### src/rtl/mdu_seq_pkg.sv
// Shared definitions for the multiply/divide sequencer and its ALU hookup.
// Latency: n/a (constants and types only).
// Backpressure: n/a.
package mdu_seq_pkg;

    // Operation codes understood by the shared 32-bit ALU.
    localparam logic [2:0] OP_AND = 3'b000;
    localparam logic [2:0] OP_OR  = 3'b001;
    localparam logic [2:0] OP_ADD = 3'b010;
    localparam logic [2:0] OP_XOR = 3'b011;
    localparam logic [2:0] OP_NOR = 3'b100;
    localparam logic [2:0] OP_SRL = 3'b101;
    localparam logic [2:0] OP_SUB = 3'b110;
    localparam logic [2:0] OP_SLT = 3'b111;

    // Width of the step counter and the index of the final step.
    localparam int          CNT_W     = 6;
    localparam logic [5:0]  LAST_STEP = 6'd31;

    // Sequencer states.
    typedef enum logic [1:0] {
        ST_IDLE = 2'd0,
        ST_MUL  = 2'd1,
        ST_DIV  = 2'd2,
        ST_DONE = 2'd3
    } mdu_state_t;

endpackage

### src/rtl/mdu_seq.sv
// Iterative unsigned MULTU/DIVU sequencer that borrows the shared ALU for 32 steps.
// Latency: 33 cycles from accepted start to the done pulse; 1 cycle for divide-by-zero.
// Backpressure: start is only sampled in IDLE; requests while busy are dropped, not queued.
module mdu_seq
    import mdu_seq_pkg::*;
#(
    parameter logic [2:0] ALU_ADD = OP_ADD,
    parameter logic [2:0] ALU_SUB = OP_SUB
) (
    input  logic        clk,
    input  logic        rst,
    input  logic        start,
    input  logic        op,
    input  logic [31:0] a,
    input  logic [31:0] b,
    output logic        busy,
    output logic        done,
    output logic [31:0] hi,
    output logic [31:0] lo,
    output logic        div_zero,
    output logic [2:0]  alu_op,
    output logic [31:0] alu_a,
    output logic [31:0] alu_b,
    input  logic [31:0] alu_res,
    input  logic        alu_co
);

    mdu_state_t        r_state;
    mdu_state_t        w_next_state;

    logic [31:0]       r_hi;
    logic [31:0]       r_lo;
    logic [31:0]       r_m;
    logic [CNT_W-1:0]  r_cnt;
    logic              r_div_zero;

    logic              w_last_step;
    logic [63:0]       w_mul_nxt;
    logic [31:0]       w_div_hi_sh;
    logic              w_div_t;
    logic              w_div_take;
    logic [63:0]       w_div_nxt;

    assign w_last_step = (r_cnt == LAST_STEP);

    // MULTU step: conditionally add m into hi, then shift the 65-bit {carry,hi,lo} right.
    assign w_mul_nxt = r_lo[0] ? {alu_co, alu_res, r_lo[31:1]}
                               : {1'b0,   r_hi,    r_lo[31:1]};

    // DIVU step: shift {hi,lo} left; the ALU compares the shifted hi against m.
    // If the bit shifted out of hi was set, the partial remainder is already >= 2^32 > m,
    // so the subtraction must be taken regardless of the ALU borrow.
    assign w_div_hi_sh = {r_hi[30:0], r_lo[31]};
    assign w_div_t     = r_hi[31];
    assign w_div_take  = w_div_t | ~alu_co;
    assign w_div_nxt   = w_div_take ? {alu_res,     r_lo[30:0], 1'b1}
                                    : {w_div_hi_sh, r_lo[30:0], 1'b0};

    // State register.
    always_ff @(posedge clk) begin
        if (rst) begin
            r_state <= ST_IDLE;
        end else begin
            r_state <= w_next_state;
        end
    end

    // Next-state logic: launch from IDLE, 32 steps, one DONE cycle, back to IDLE.
    always_comb begin
        w_next_state = r_state;
        case (r_state)
            ST_IDLE: begin
                if (start) begin
                    if (!op) begin
                        w_next_state = ST_MUL;
                    end else if (b != 32'd0) begin
                        w_next_state = ST_DIV;
                    end else begin
                        w_next_state = ST_DONE;
                    end
                end
            end
            ST_MUL, ST_DIV: begin
                if (w_last_step) begin
                    w_next_state = ST_DONE;
                end
            end
            ST_DONE: begin
                w_next_state = ST_IDLE;
            end
            default: begin
                w_next_state = ST_IDLE;
            end
        endcase
    end

    // Output logic: status flags and the ALU operand/operation drive.
    always_comb begin
        busy   = (r_state != ST_IDLE);
        done   = (r_state == ST_DONE);
        alu_op = ALU_ADD;
        alu_a  = 32'd0;
        alu_b  = 32'd0;
        case (r_state)
            ST_MUL: begin
                alu_op = ALU_ADD;
                alu_a  = r_hi;
                alu_b  = r_m;
            end
            ST_DIV: begin
                alu_op = ALU_SUB;
                alu_a  = w_div_hi_sh;
                alu_b  = r_m;
            end
            default: begin
                alu_op = ALU_ADD;
                alu_a  = 32'd0;
                alu_b  = 32'd0;
            end
        endcase
    end

    // Datapath: operand capture on start, one shift-add/subtract step per cycle.
    always_ff @(posedge clk) begin
        if (rst) begin
            r_hi       <= 32'd0;
            r_lo       <= 32'd0;
            r_m        <= 32'd0;
            r_cnt      <= '0;
            r_div_zero <= 1'b0;
        end else begin
            case (r_state)
                ST_IDLE: begin
                    if (start) begin
                        r_m        <= b;
                        r_cnt      <= '0;
                        r_div_zero <= 1'b0;
                        if (!op) begin
                            r_m  <= a;
                            r_hi <= 32'd0;
                            r_lo <= b;
                        end else if (b != 32'd0) begin
                            r_hi <= 32'd0;
                            r_lo <= a;
                        end else begin
                            r_hi       <= a;
                            r_lo       <= 32'hFFFF_FFFF;
                            r_div_zero <= 1'b1;
                        end
                    end
                end
                ST_MUL: begin
                    {r_hi, r_lo} <= w_mul_nxt;
                    r_cnt        <= r_cnt + 6'd1;
                end
                ST_DIV: begin
                    {r_hi, r_lo} <= w_div_nxt;
                    r_cnt        <= r_cnt + 6'd1;
                end
                default: begin
                    // DONE: results hold for the consumer.
                end
            endcase
        end
    end

    assign hi       = r_hi;
    assign lo       = r_lo;
    assign div_zero = r_div_zero;

endmodule

### config.mk
export PLATFORM = asap7
export DESIGN_NAME = mdu_seq
export DESIGN_NICKNAME = d
export VERILOG_FILES = /design/src/rtl/mdu_seq_pkg.sv /design/src/rtl/mdu_seq.sv
export SDC_FILE = /design/constraint.sdc
export NUM_CORES = 1
export LEC_CHECK = 0
export BUFFER_PORTS_ARGS = -buffer_cell BUFx2_ASAP7_75t_R
export CORE_MARGIN = 0.5
export CORE_UTILIZATION = 55
export CORNER = WC
export CTS_BUF_LIST = BUFx8_ASAP7_75t_R BUFx16f_ASAP7_75t_R
export CTS_CLUSTER_DIAMETER = 50
export DETAILED_ROUTE_END_ITERATION = 6
export HOLD_SLACK_MARGIN = 8.0
export PLACE_DENSITY = 0.83
export SYNTH_ARGS = -nofsm -noshare
export SYNTH_HDL_FRONTEND = slang
export SYNTH_SLANG_ARGS = --single-unit
### constraint.sdc
# times in ps, capacitances in fF
create_clock -name clk -period 543 [get_ports clk]
set_input_delay 108.6 -clock clk [delete_from_list [all_inputs] [get_ports clk]]
set_output_delay 108.6 -clock clk [all_outputs]
set_load 5 [all_outputs]
==> Word level (Yosys, flattened, before mapping) <==
Index checks and enable logic that the tools add are counted.
{ "word_totals": {"romBits": 0, "output_inout_bits": 134, "mem_bits_rw": 0, "memories": 0, "regBits": 105, "latchBits": 0, "elab_cells": 48} }
{ "classes": {"n_lt_le_gt_ge": 0, "multipliers": 0, "div": 0, "shift": 0, "bitwise": 2, "n_addsub": 1, "n_mux": 23, "eq_ne": 6, "reduce_logical": 10} }
{ "op_table": {"columns": ["cell", "count"], "rows": [
  ["$mux W32", 8],
  ["$pmux W32 S3", 2],
  ["$mux W64", 2],
  ["$pmux W32 S2", 1],
  ["$reduce_bool A32 Y1", 1],
  ["$pmux W6 S2", 1],
  ["$reduce_and A2 Y1", 4],
  ["$add A6 B1 Y6 const B", 1],
  ["$eq A6 B5 Y1 const B", 1],
  ["$mux W2", 3],
  ["$mux W6", 1],
  ["$pmux W2 S3", 1],
  ["$eq A2 B2 Y1 const B", 2],
  ["$reduce_bool A2 Y1", 2],
  ["$mux W1", 3],
  ["$mux W3", 1],
  ["$reduce_bool A3 Y1", 1],
  ["$eq A2 B1 Y1 const B", 1],
  ["$logic_not A2 Y1", 1],
  ["$ne A2 B1 Y1 const B", 1],
  ["$ne A2 B2 Y1 const B", 1],
  ["$reduce_or A2 Y1", 1],
  ["$not A1 Y1", 1],
  ["$or A1 B1 Y1", 1]
]} }

==> Longest topological paths before layout <==
Gate-level depths: netlist of run 1.
{ "logic_depth": {"word_depth": 5, "ltp_mapped": 8} }

==> Least setup slack after synthesis of run 1 <==
Ideal clock, no wire load.
{ "synth_path": {"path_kind": "register to output", "from": "register r_state[0]", "to": "output port alu_a[10]", "path_slack_ps": 29.3, "stages_incl_launch_ff": 8, "t_arrival_ps": 405.1, "required_time_ps": 434.4, "path_buffers": 4, "cell_sequence": "DFFHQNx1 -> BUFx2 -> INVx1 -> AND2x2 -> BUFx2 -> BUFx2 -> BUFx2 -> AO22x1"} }
{ "synth_between": {"elab_chain_len": 2} }
{ "synth_lines": {"columns": ["element", "line_no", "rtl"], "rows": [
  ["start, declared", "mdu_seq.sv:28", "mdu_state_t r_state;"],
  ["start signal, assigned", "mdu_seq.sv:64", "r_state <= w_next_state;"],
  ["$eq A2 B2 Y1 / $eq A2 B1 Y1 (equally long branches)", "mdu_seq.sv:104", "case (r_state)"],
  ["$pmux W32 S2 (*)", "mdu_seq.sv:104", null],
  ["end, declared", "mdu_seq.sv:22", "output logic [31:0] alu_a,"]
]} }
Every way passes the cells marked *; elsewhere a longest branch is shown, timed or not.

==> Worst setup path after layout of run 1 <==
{ "layout_path": {"from": "register r_state[0]", "to": "output port alu_b[11]"} }
{ "layout_between": {"elab_chain_len": 3} }
{ "layout_lines": {"columns": ["element", "line_no", "rtl"], "rows": [
  ["$eq A2 B2 Y1 / $eq A2 B1 Y1 (equally long branches)", "mdu_seq.sv:104", null],
  ["$reduce_or A2 Y1 (no line) (*)", null, null],
  ["$mux W32 (*)", "mdu_seq.sv:104", null],
  ["end, declared", "mdu_seq.sv:23", "output logic [31:0] alu_b,"]
]} }
Marks and branches as above.

==> results of run 1 <==
-- per-layer routing --
layer  up-vias  GRT usage [%]  routed length [um]
M7           -              0                   0
M6           0              0                   1
M5           4           4.22                 130
M4         153           3.81                 466
M3        1024           26.7                1380
M2        5511           36.0                1060
M1        3953              -                   -
-- how the worst min path moves through the flow --
stage            start       to  cells past startpoint
2_1_floorplan   r_m[0]   r_m[0]                      1
3_3_place_gp    r_m[9]   r_m[9]                      1
3_5_place_dp   r_m[12]  r_m[12]                      1
4_1_cts         r_m[0]   r_m[0]                      1
5_1_grt        r_m[10]  r_m[10]                      1
6_report        r_m[7]   r_m[7]                      1
-- synth_stat cells (all sizes together) --
cell	n	area, um^2
BUF	159	12.1
AO21	120	10.5
DFFHQN	105	30.6
INV	97	4.24
OA211	95	11.1
NOR2	73	6.44
AND2	60	5.25
NAND2	58	5.07
AO221	54	7.87
AO22	52	6.82
OR3	45	3.94
AND3	35	3.06
AOI21	24	2.80
AOI211	23	4.02
OA21	14	1.43
OR4	10	1.02
AOI22	9	1.31
OR2	8	0.700
AOI221	3	0.612
AO32	2	0.233
AND5	1	0.292
OAI21	1	0.117
OAI22	1	0.146
TIEHI	1	0.0437
TIELO	1	0.0437
XNOR2	1	0.160
XOR2	1	0.160
-- worst reg2reg max path, stage delays in order, from the launching register on --
cell and delay, ps:
DFFHQNx2 111, BUFx6f 39, BUFx2 36, XOR2x2 67, BUFx2 102, NAND2x1 50, AO21x1 43, AOI21x1 18
-- final cells by class --
| class | instances | area share (%) |
|---|---|---|
| multi-input combinational | 690 | 54.4 |
| sequential | 105 | 22.8 |
| timing repair buffer | 274 | 15.5 |
| inverter | 97 | 3.21 |
| tap | 108 | 2.34 |
| clock buffer | 11 | 1.43 |
| clock inverter | 5 | 0.271 |
| tie | 2 | 0.0651 |
-- what timing repair did --
item	4_1_cts	5_1_grt
pin swaps	0	0
endpoints found under the setup margin	64	25
setup buffers	4	2
gates resized for setup	4	4
-- power by group through the flow --
| stage | logic (mW) | clock network (mW) | registers, mW |
|---|---|---|---|
| after global placement | 0.260 | 0 | 0.236 |
| after global routing | 0.277 | 0.124 | 0.231 |
| after CTS | 0.263 | 0.120 | 0.229 |
| final | 0.266 | 0.119 | 0.229 |
| after detailed placement | 0.261 | 0 | 0.236 |
| after floorplan | 0.221 | 0 | 0.233 |
-- kinds of logic after synthesis --
kind of cell | synth area share, %
compound gates | 39.1
xor+xnor | 0.267
simple gates | 21.5
other cells | 0.0728
flops | 25.5
buf+inv | 13.6
-- sequential cells by signal, indices dropped and copies added, names as in the netlist --
| register | count |
|---|---|
| div_zero | 1 |
| r_cnt | 6 |
| r_m | 32 |
| r_state | 2 |
| lo | 32 |
| hi | 32 |
==> reports/qor.csv, run 1 <==
metric,value,unit
cts_sinks,105,
path_delay_family,buffers and inverters,
synth_seq_cells,105,
area_growth,11.9,%
totalPowerFinal,615,uW
fin_crit_sh,99.2,%
crit_path_start,r_state[0],
fin_skew,4.95,ps
ys_types,30,
regArea,30.6,um^2
numCtsBuffers,9,
arrival,430,ps
dp_hpwl,2190,um
period_needed,539,ps
num_antenna_cells,0,
postCtsHoldBufs,0,
clk_latency,80,ps
ios,235,
worstPathCellList,BUFx6f > XNOR2x2 > BUFx4f > NOR2x1 > BUFx2,
synth_cells,1053,
critPathBufInv,3,
setup-tns-final,0,ps
rrSetupSlack,51,ps
multi_input_area,73.2,um^2
seq_area_frac_synth,25.5,%
crit_cells,5,
first_pass_iters,4,
gp_congestion,0.580,
grt_pass1_wl,4660,um
crit_slowest_cell,DFFHQNx2,
dp_slack,49.1,ps
drtIter0Drc,409,
rr_startpoint,r_state[0],
antenna_left,0,
fmax,1860,MHz
synth.avg_cell_area,0.114,um^2
p_sw_share,37.1,%
worstSetupEndpointType,output port,
root_buffer,BUFx8,
track_usage,14.4,%
whs,88.8,ps
fin_area,134,um^2
synthesis.area,120,um^2
slew_headroom,27.7,%
start_util,56.1,%
critPathMaxFanout,20,
outcome,finished clean,
h-tree-depth,3,
yosys_warnings,1,
cap_violations,0,
fp.dieW,15.8,um
final_cell_mix,"BUFx2, AO21x1, DFFHQNx1",
power_density,4580,mW/mm^2
overflow,0,
fin_ws,4.24,ps
nets,1280,
core_area,214,um^2
clock_path_buffers,2,
tightest_slew,231,ps
rows,54,
drcViolationCount,0,
setup_violations,0,
final_common_cell,BUFx2,
endpoint,alu_b[11],
seqPwrFrac,37.3,%
fillerInstances,1180,
viasPerCell,8.24,
fin_cells,1292,
final_util,62.8,%
timing.rr.end,r_cnt[1],
cp.required,434,ps
internal_power,386,uW
dieHeight,15.8,um
slew_viol_final,0,
grt_pass1_vias,9329,
drive_above_1_share,40.2,%
ff2ff_path_depth,7,
combinationalPowerShare,43.3,%
grt_max_degree,49,
portBuffers,232,
hp-class,flip-flop to flip-flop,
path_class,flip-flop to output port,
routed_wl,3040,um
clkTransAtPathRegs,30,ps
place_area,131,um^2
clockPowerShare,19.4,%
dieArea,249,um^2
cts_tree,done,
syn_nets,1154,
start_kind,flip-flop,
place_inst,1270,
irDropWorstVdd,2.05,mV
leakage,1600,nW
critPathMaxStageDelay,111,ps
report.final.hold_viol_count,0,
p_sw,228,uW
vias,10600,
routedWlPerCell,2.35,um
Power figures use the tool's default switching activity.
==> inputs of run 2 (changes only) <==
--- a/config.mk
+++ b/config.mk
@@ -5,15 +5,15 @@
 export SDC_FILE = /design/constraint.sdc
 export NUM_CORES = 1
 export LEC_CHECK = 0
-export BUFFER_PORTS_ARGS = -buffer_cell BUFx2_ASAP7_75t_R
 export CORE_MARGIN = 0.5
 export CORE_UTILIZATION = 55
 export CORNER = WC
 export CTS_BUF_LIST = BUFx8_ASAP7_75t_R BUFx16f_ASAP7_75t_R
 export CTS_CLUSTER_DIAMETER = 50
 export DETAILED_ROUTE_END_ITERATION = 6
+export DONT_BUFFER_PORTS = 1
 export HOLD_SLACK_MARGIN = 8.0
-export PLACE_DENSITY = 0.83
+export PLACE_DENSITY = 0.73
 export SYNTH_ARGS = -nofsm -noshare
 export SYNTH_HDL_FRONTEND = slang
 export SYNTH_SLANG_ARGS = --single-unit
==> run 2 against run 1 <==
Routed wire length decreased by 3.3%. Final area fell by 13%. Critical path depth is 1 lower. Combinational power down 16%. Hold slack worse by 73 ps. Largest cell class unchanged. Highest routed layer is now M5.
==> reports/qor.csv, run 2 (synthesized netlist as in run 1, its figures left out) <==
metric,value,unit,change
min_from,rst,,
h-tree-depth,3,,unchanged
ff2ff_path_depth,7,,unchanged
grt_setup_unrepaired,false,,
fp.dieW,15.8,um,unchanged
final_common_cell,AO21x1,,
clock_path_buffers,2,,unchanged
irDropWorstVdd,1.98,mV,-3.1%
numCtsBuffers,9,,unchanged
dieHeight,15.8,um,unchanged
hold_end,r_m[6],,
antenna_left,0,,unchanged
vias,9497,,-11%
start_util,56.1,%,unchanged
postCtsHoldBufs,0,,unchanged
grt_pass1_wl,4310,um,-7.5%
cap_violations,0,,unchanged
fmax,1900,MHz,+2.5%
num_antenna_cells,0,,unchanged
start_kind,flip-flop,,
slew_headroom,15.5,%,-12 points
path_class,flip-flop to output port,,
routed_wl,2940,um,-3.3%
drtIter0Drc,379,,-7.3%
fin_ws,17.2,ps,+13.0 ps
timing.rr.end,r_cnt[5],,
outcome,finished clean,,
root_buffer,BUFx8,,
tightest_slew,271,ps,+39.2 ps
whs,15.6,ps,-73.3 ps
hp-class,input port to flip-flop,,
first_pass_iters,5,,+1
slew_viol_final,0,,unchanged
crit_path_start,r_state[1],,
ios,235,,unchanged
rr_startpoint,r_state[1],,
fin_skew,5.10,ps,+0.146 ps
setup-tns-final,0,ps,unchanged
rows,54,,unchanged
rrSetupSlack,64,ps,+13 ps
dp_slack,73.1,ps,+24.1 ps
clkTransAtPathRegs,32,ps,+2 ps
cp.required,434,ps,about the same
core_area,214,um^2,unchanged
worstSetupEndpointType,output port,,
dp_hpwl,2050,um,-6.5%
period_needed,526,ps,-13.0 ps
viasPerCell,9.08,,+10%
critPathMaxFanout,23,,+15%
nets,1034,,-19%
cts_sinks,105,,unchanged
arrival,417,ps,-13 ps
grt_pass1_vias,7999,,-14%
setup_violations,0,,unchanged
area_growth,-2.62,%,
fillerInstances,1161,,-1.6%
track_usage,13.6,%,-0.84 points
routedWlPerCell,2.81,um,+19%
leakage,1270,nW,-21%
hold_depth,1,,unchanged
fin_crit_sh,96.8,%,-2.4 points
drive_above_1_share,24.9,%,-15 points
final_cell_mix,"AO21x1, DFFHQNx1, OA211x2",,
drcViolationCount,0,,unchanged
clk_latency,81,ps,about the same
gp_congestion,0.606,,+4.6%
cts_tree,done,,
power_density,5020,mW/mm^2,+9.7%
portBuffers,0,,-100%
report.final.hold_viol_count,0,,unchanged
grt_max_degree,71,,+45%
dieArea,249,um^2,unchanged
overflow,0,,unchanged
==> run 2: how the worst max path moves through the flow <==
stage / slack (ps) / depth (start not counted) / endpoint
final: 17 / 4 / alu_a[23]
after CTS: -2 / 4 / alu_a[27]
after global placement: 77 / 5 / lo[10]
after floorplan: 29 / 7 / alu_a[10]
after global routing: 5 / 4 / alu_a[18]
after detailed placement: 73 / 5 / lo[13]
==> run 2: worst max-delay path, cell delays in order (launching register included) <==
cell	delay, ps
DFFHQNx2	121
INVx2	21
AND2x2	59
BUFx6f	54
AO22x1	75
==> run 2: metal layers <==
| metal | part of all wire (%) | wire, um | GRT usage [%] |
|---|---|---|---|
| M2 | 36 | 1050 | 32.9 |
| M3 | 42 | 1240 | 23.6 |
| M4 | 16 | 461 | 5.68 |
| M5 | 6.3 | 184 | 5.10 |
| M6 | 0 | 0 | 0 |
| M7 | 0 | 0 | 0 |
==> run 2: power by group <==
group,switching [mW],leakage [nW],internal [mW]
clock,0.0687,49.6,0.0639
sequential,0.0180,293,0.212
combinational,0.131,925,0.0924
==> run 2: cell type report <==
type                       instances  area [um^2]  share of cell area [%]
multi-input combinational        690         73.1                    62.5
sequential                       105         30.7                    26.2
inverter                          97         4.32                    3.69
tap                              108         3.15                    2.69
timing repair buffer              28         3.03                    2.59
clock buffer                      11         2.07                    1.77
clock inverter                     5        0.539                   0.461
tie                                2       0.0875                  0.0748
==> run 2: metrics by stage <==
stage | utilization (%) | area [um^2] | total power, mW | instances
3_5_place_dp | 53.3 | 114 | 0.458 | 1028
6_report | 54.6 | 117 | 0.587 | 1046
2_1_floorplan | - | 120 | 0.454 | 1053
3_3_place_gp | 53.3 | 114 | 0.457 | 1028
5_1_grt | 54.6 | 117 | 0.602 | 1046
4_1_cts | 54.5 | 117 | 0.585 | 1044
==> run 2: what timing repair did <==
| item | 4_1_cts | 5_1_grt |
|---|---|---|
| gates resized for setup | 1 | 4 |
| setup buffers | 0 | 2 |
| setup endpoints to repair | 7 | 25 |
| pin swaps | 0 | 0 |
==> inputs of run 3 (changes only) <==
--- a/config.mk
+++ b/config.mk
@@ -13,7 +13,7 @@
 export DETAILED_ROUTE_END_ITERATION = 6
 export DONT_BUFFER_PORTS = 1
 export HOLD_SLACK_MARGIN = 8.0
-export PLACE_DENSITY = 0.73
+export PLACE_DENSITY = 0.76
 export SYNTH_ARGS = -nofsm -noshare
 export SYNTH_HDL_FRONTEND = slang
 export SYNTH_SLANG_ARGS = --single-unit
==> constraint.sdc (replaced) <==
# times in ps, capacitances in fF
create_clock -name clk -period 466 [get_ports clk]
set_input_delay 93.2 -clock clk [delete_from_list [all_inputs] [get_ports clk]]
set_output_delay 93.2 -clock clk [all_outputs]
set_load 5 [all_outputs]
==> run 3 against run 2 <==
The run now ends with negative setup slack unresolved. Register-to-register slack worse by 53 ps. Sequential share of layout area is 1.4 points lower. Clock-buffer cell count is 1 higher. Via count is 3.0% higher. Sequential power is 17% higher. Hold slack better by 9.9 ps. Clock power is 24% higher. Global-route usage is 0.25 points higher. Routed wire length is 4.1% higher. Final area is 5.7% higher. Critical path type unchanged. Critical endpoint is now alu_a[12]. Largest power group is now combinational cells. Highest routed layer unchanged.
==> reports/qor.csv, run 3 (synthesized netlist as in run 1, its figures left out) <==
metric,value,unit,change
critPathBufInv,2,,unchanged
crit_path_start,r_state[1],,
setup_violations,19,,+19
totalPowerFinal,718,uW,+22%
h-tree-depth,3,,unchanged
start_util,56.1,%,unchanged
power_density,5810,mW/mm^2,+16%
vias,9783,,+3.0%
wl_m3,1350,um,+9.1%
dieArea,249,um^2,unchanged
rows,54,,unchanged
drt-m2-wl,1060,um,+0.48%
ios,235,,unchanged
fin_ws,-2.46,ps,-19.6 ps
regArea,30.7,um^2,unchanged
rr_startpoint,r_state[1],,
grt_max_degree,71,,unchanged
drive_above_1_share,33.3,%,+8.3 points
fin_crit_sh,101,%,
tightest_slew,264,ps,-6.47 ps
multi_input_area,75.5,um^2,+3.3%
dp_hpwl,2080,um,+1.5%
grt_setup_unrepaired,true,,
period_needed,468,ps,
fin_skew,5.56,ps,+0.460 ps
overflow,0,,unchanged
clkTransAtPathRegs,32,ps,about the same
cts_tree,done,,
violations,negative setup slack,,
portBuffers,0,,unchanged
fin_cells,1073,,+2.6%
num_antenna_cells,0,,unchanged
cp.required,373,ps,-62 ps
dp_slack,28.4,ps,-44.7 ps
root_buffer,BUFx8,,
fmax,2130,MHz,
outcome,"finished, violations left",,
critPathMaxFanout,30,,+30%
drcViolationCount,0,,unchanged
antenna_left,0,,unchanged
path_delay_family,flip-flops,,
leakage,1440,nW,+14%
fillerInstances,1107,,-4.7%
track_usage,13.8,%,+0.25 points
final_cell_mix,"AO21x1, DFFHQNx1, INVx1, OA211x2",,
fp.dieW,15.8,um,unchanged
first_pass_iters,5,,unchanged
arrival,375,ps,-42 ps
core_area,214,um^2,unchanged
drtIter0Drc,301,,-21%
slew_viol_final,0,,unchanged
dieHeight,15.8,um,unchanged
routedWlPerCell,2.85,um,+1.5%
final_common_cell,AO21x1,,
report.final.hold_viol_count,0,,unchanged
clock_path_buffers,2,,unchanged
routed_wl,3060,um,+4.1%
min_from,rst,,
clk_latency,81,ps,about the same
path_class,flip-flop to output port,,
cap_violations,0,,unchanged
irDropWorstVdd,2.42,mV,+22%
wl_m4,477,um,+3.5%
crit_slowest_cell,DFFHQNx2,,
place_inst,1040,,+1.2%
worstSetupEndpointType,output port,,
critPathMaxStageDelay,114,ps,-7 ps
worstPathCellList,BUFx3 > AND2x4 > BUFx12f > AO22x2,,
hp-class,input port to flip-flop,,
cts_sinks,105,,unchanged
grt_pass1_wl,4400,um,+2.1%
viasPerCell,9.12,,+0.42%
area_growth,2.89,%,
nets,1061,,+2.6%
grt_pass1_vias,8354,,+4.4%
slew_headroom,17.5,%,+2.0 points
numCtsBuffers,9,,unchanged
start_kind,flip-flop,,
gp_congestion,0.593,,-2.1%
==> run 3: cell types whose count changed in the layout (fill, tap and decap cells not counted), moves of 2 or more <==
| cell | delta |
|---|---|
| INVx6 | -2 |
| BUFx16f | +4 |
| AO22x2 | +30 |
| NOR2x2 | +32 |
| NOR2x1 | -32 |
| BUFx6f | -5 |
| BUFx5 | +5 |
| BUFx12f | +6 |
| INVx1 | +2 |
| AO22x1 | -30 |
| BUFx4 | +2 |
| BUFx2 | +12 |
| INVx5 | -2 |
| BUFx3 | +2 |
==> run 3: final timing paths <==
path	to	slack, ps	cells past startpoint
min reg2reg	r_m[2]	94	1
max reg2reg	lo[7]	11	7
max	alu_a[12]	-2	4
min	lo[6]	25	2
==> run 3: what timing repair did <==
item,in CTS,in global routing
pin swaps,0,2
hold buffers,1,0
setup buffers,2,8
gates cloned,0,6
resized for setup,53,16
setup endpoints to repair,67,77
hold endpoints to repair,27,0
==> run 3: stage by stage <==
stage               setup TNS (ps)  util (%)  hold slack (ps)  cell area [um^2]
floorplan                     -134         -             86.0               121
global placement                 0      53.9             87.9               115
detailed placement               0      53.9             87.7               115
CTS                           -230      56.6             21.6               121
global route                  -334      57.7             20.9               124
finish                       -32.0      57.7             25.4               124
==> run 3: power breakdown <==
part           leakage (nW)  switching (mW)  total, mW  internal, mW
logic                  1090           0.162      0.283         0.120
clock network          55.3          0.0762      0.165        0.0885
registers               293          0.0231      0.270         0.247
total                  1440           0.261      0.718         0.456
==> run 3: cell type report <==
class	instances	share of cell area [%]
Multi-Input combinational cell	690	61.1
Sequential cell	105	24.8
Timing Repair Buffer	55	5.52
Inverter	97	3.49
Tap cell	108	2.55
Clock buffer	12	2.05
Clock inverter	4	0.413
Tie cell	2	0.0708
==> run 3: layer usage <==
| metal | vias up | track usage [%] | part of all wire [%] |
|---|---|---|---|
| M1 | 3515 | - | - |
| M2 | 5095 | 33.8 | 35 |
| M3 | 997 | 25.1 | 44 |
| M4 | 176 | 4.63 | 16 |
| M5 | 0 | 4.50 | 5.6 |
| M6 | 0 | 0 | 0 |
| M7 | - | 0 | 0 |
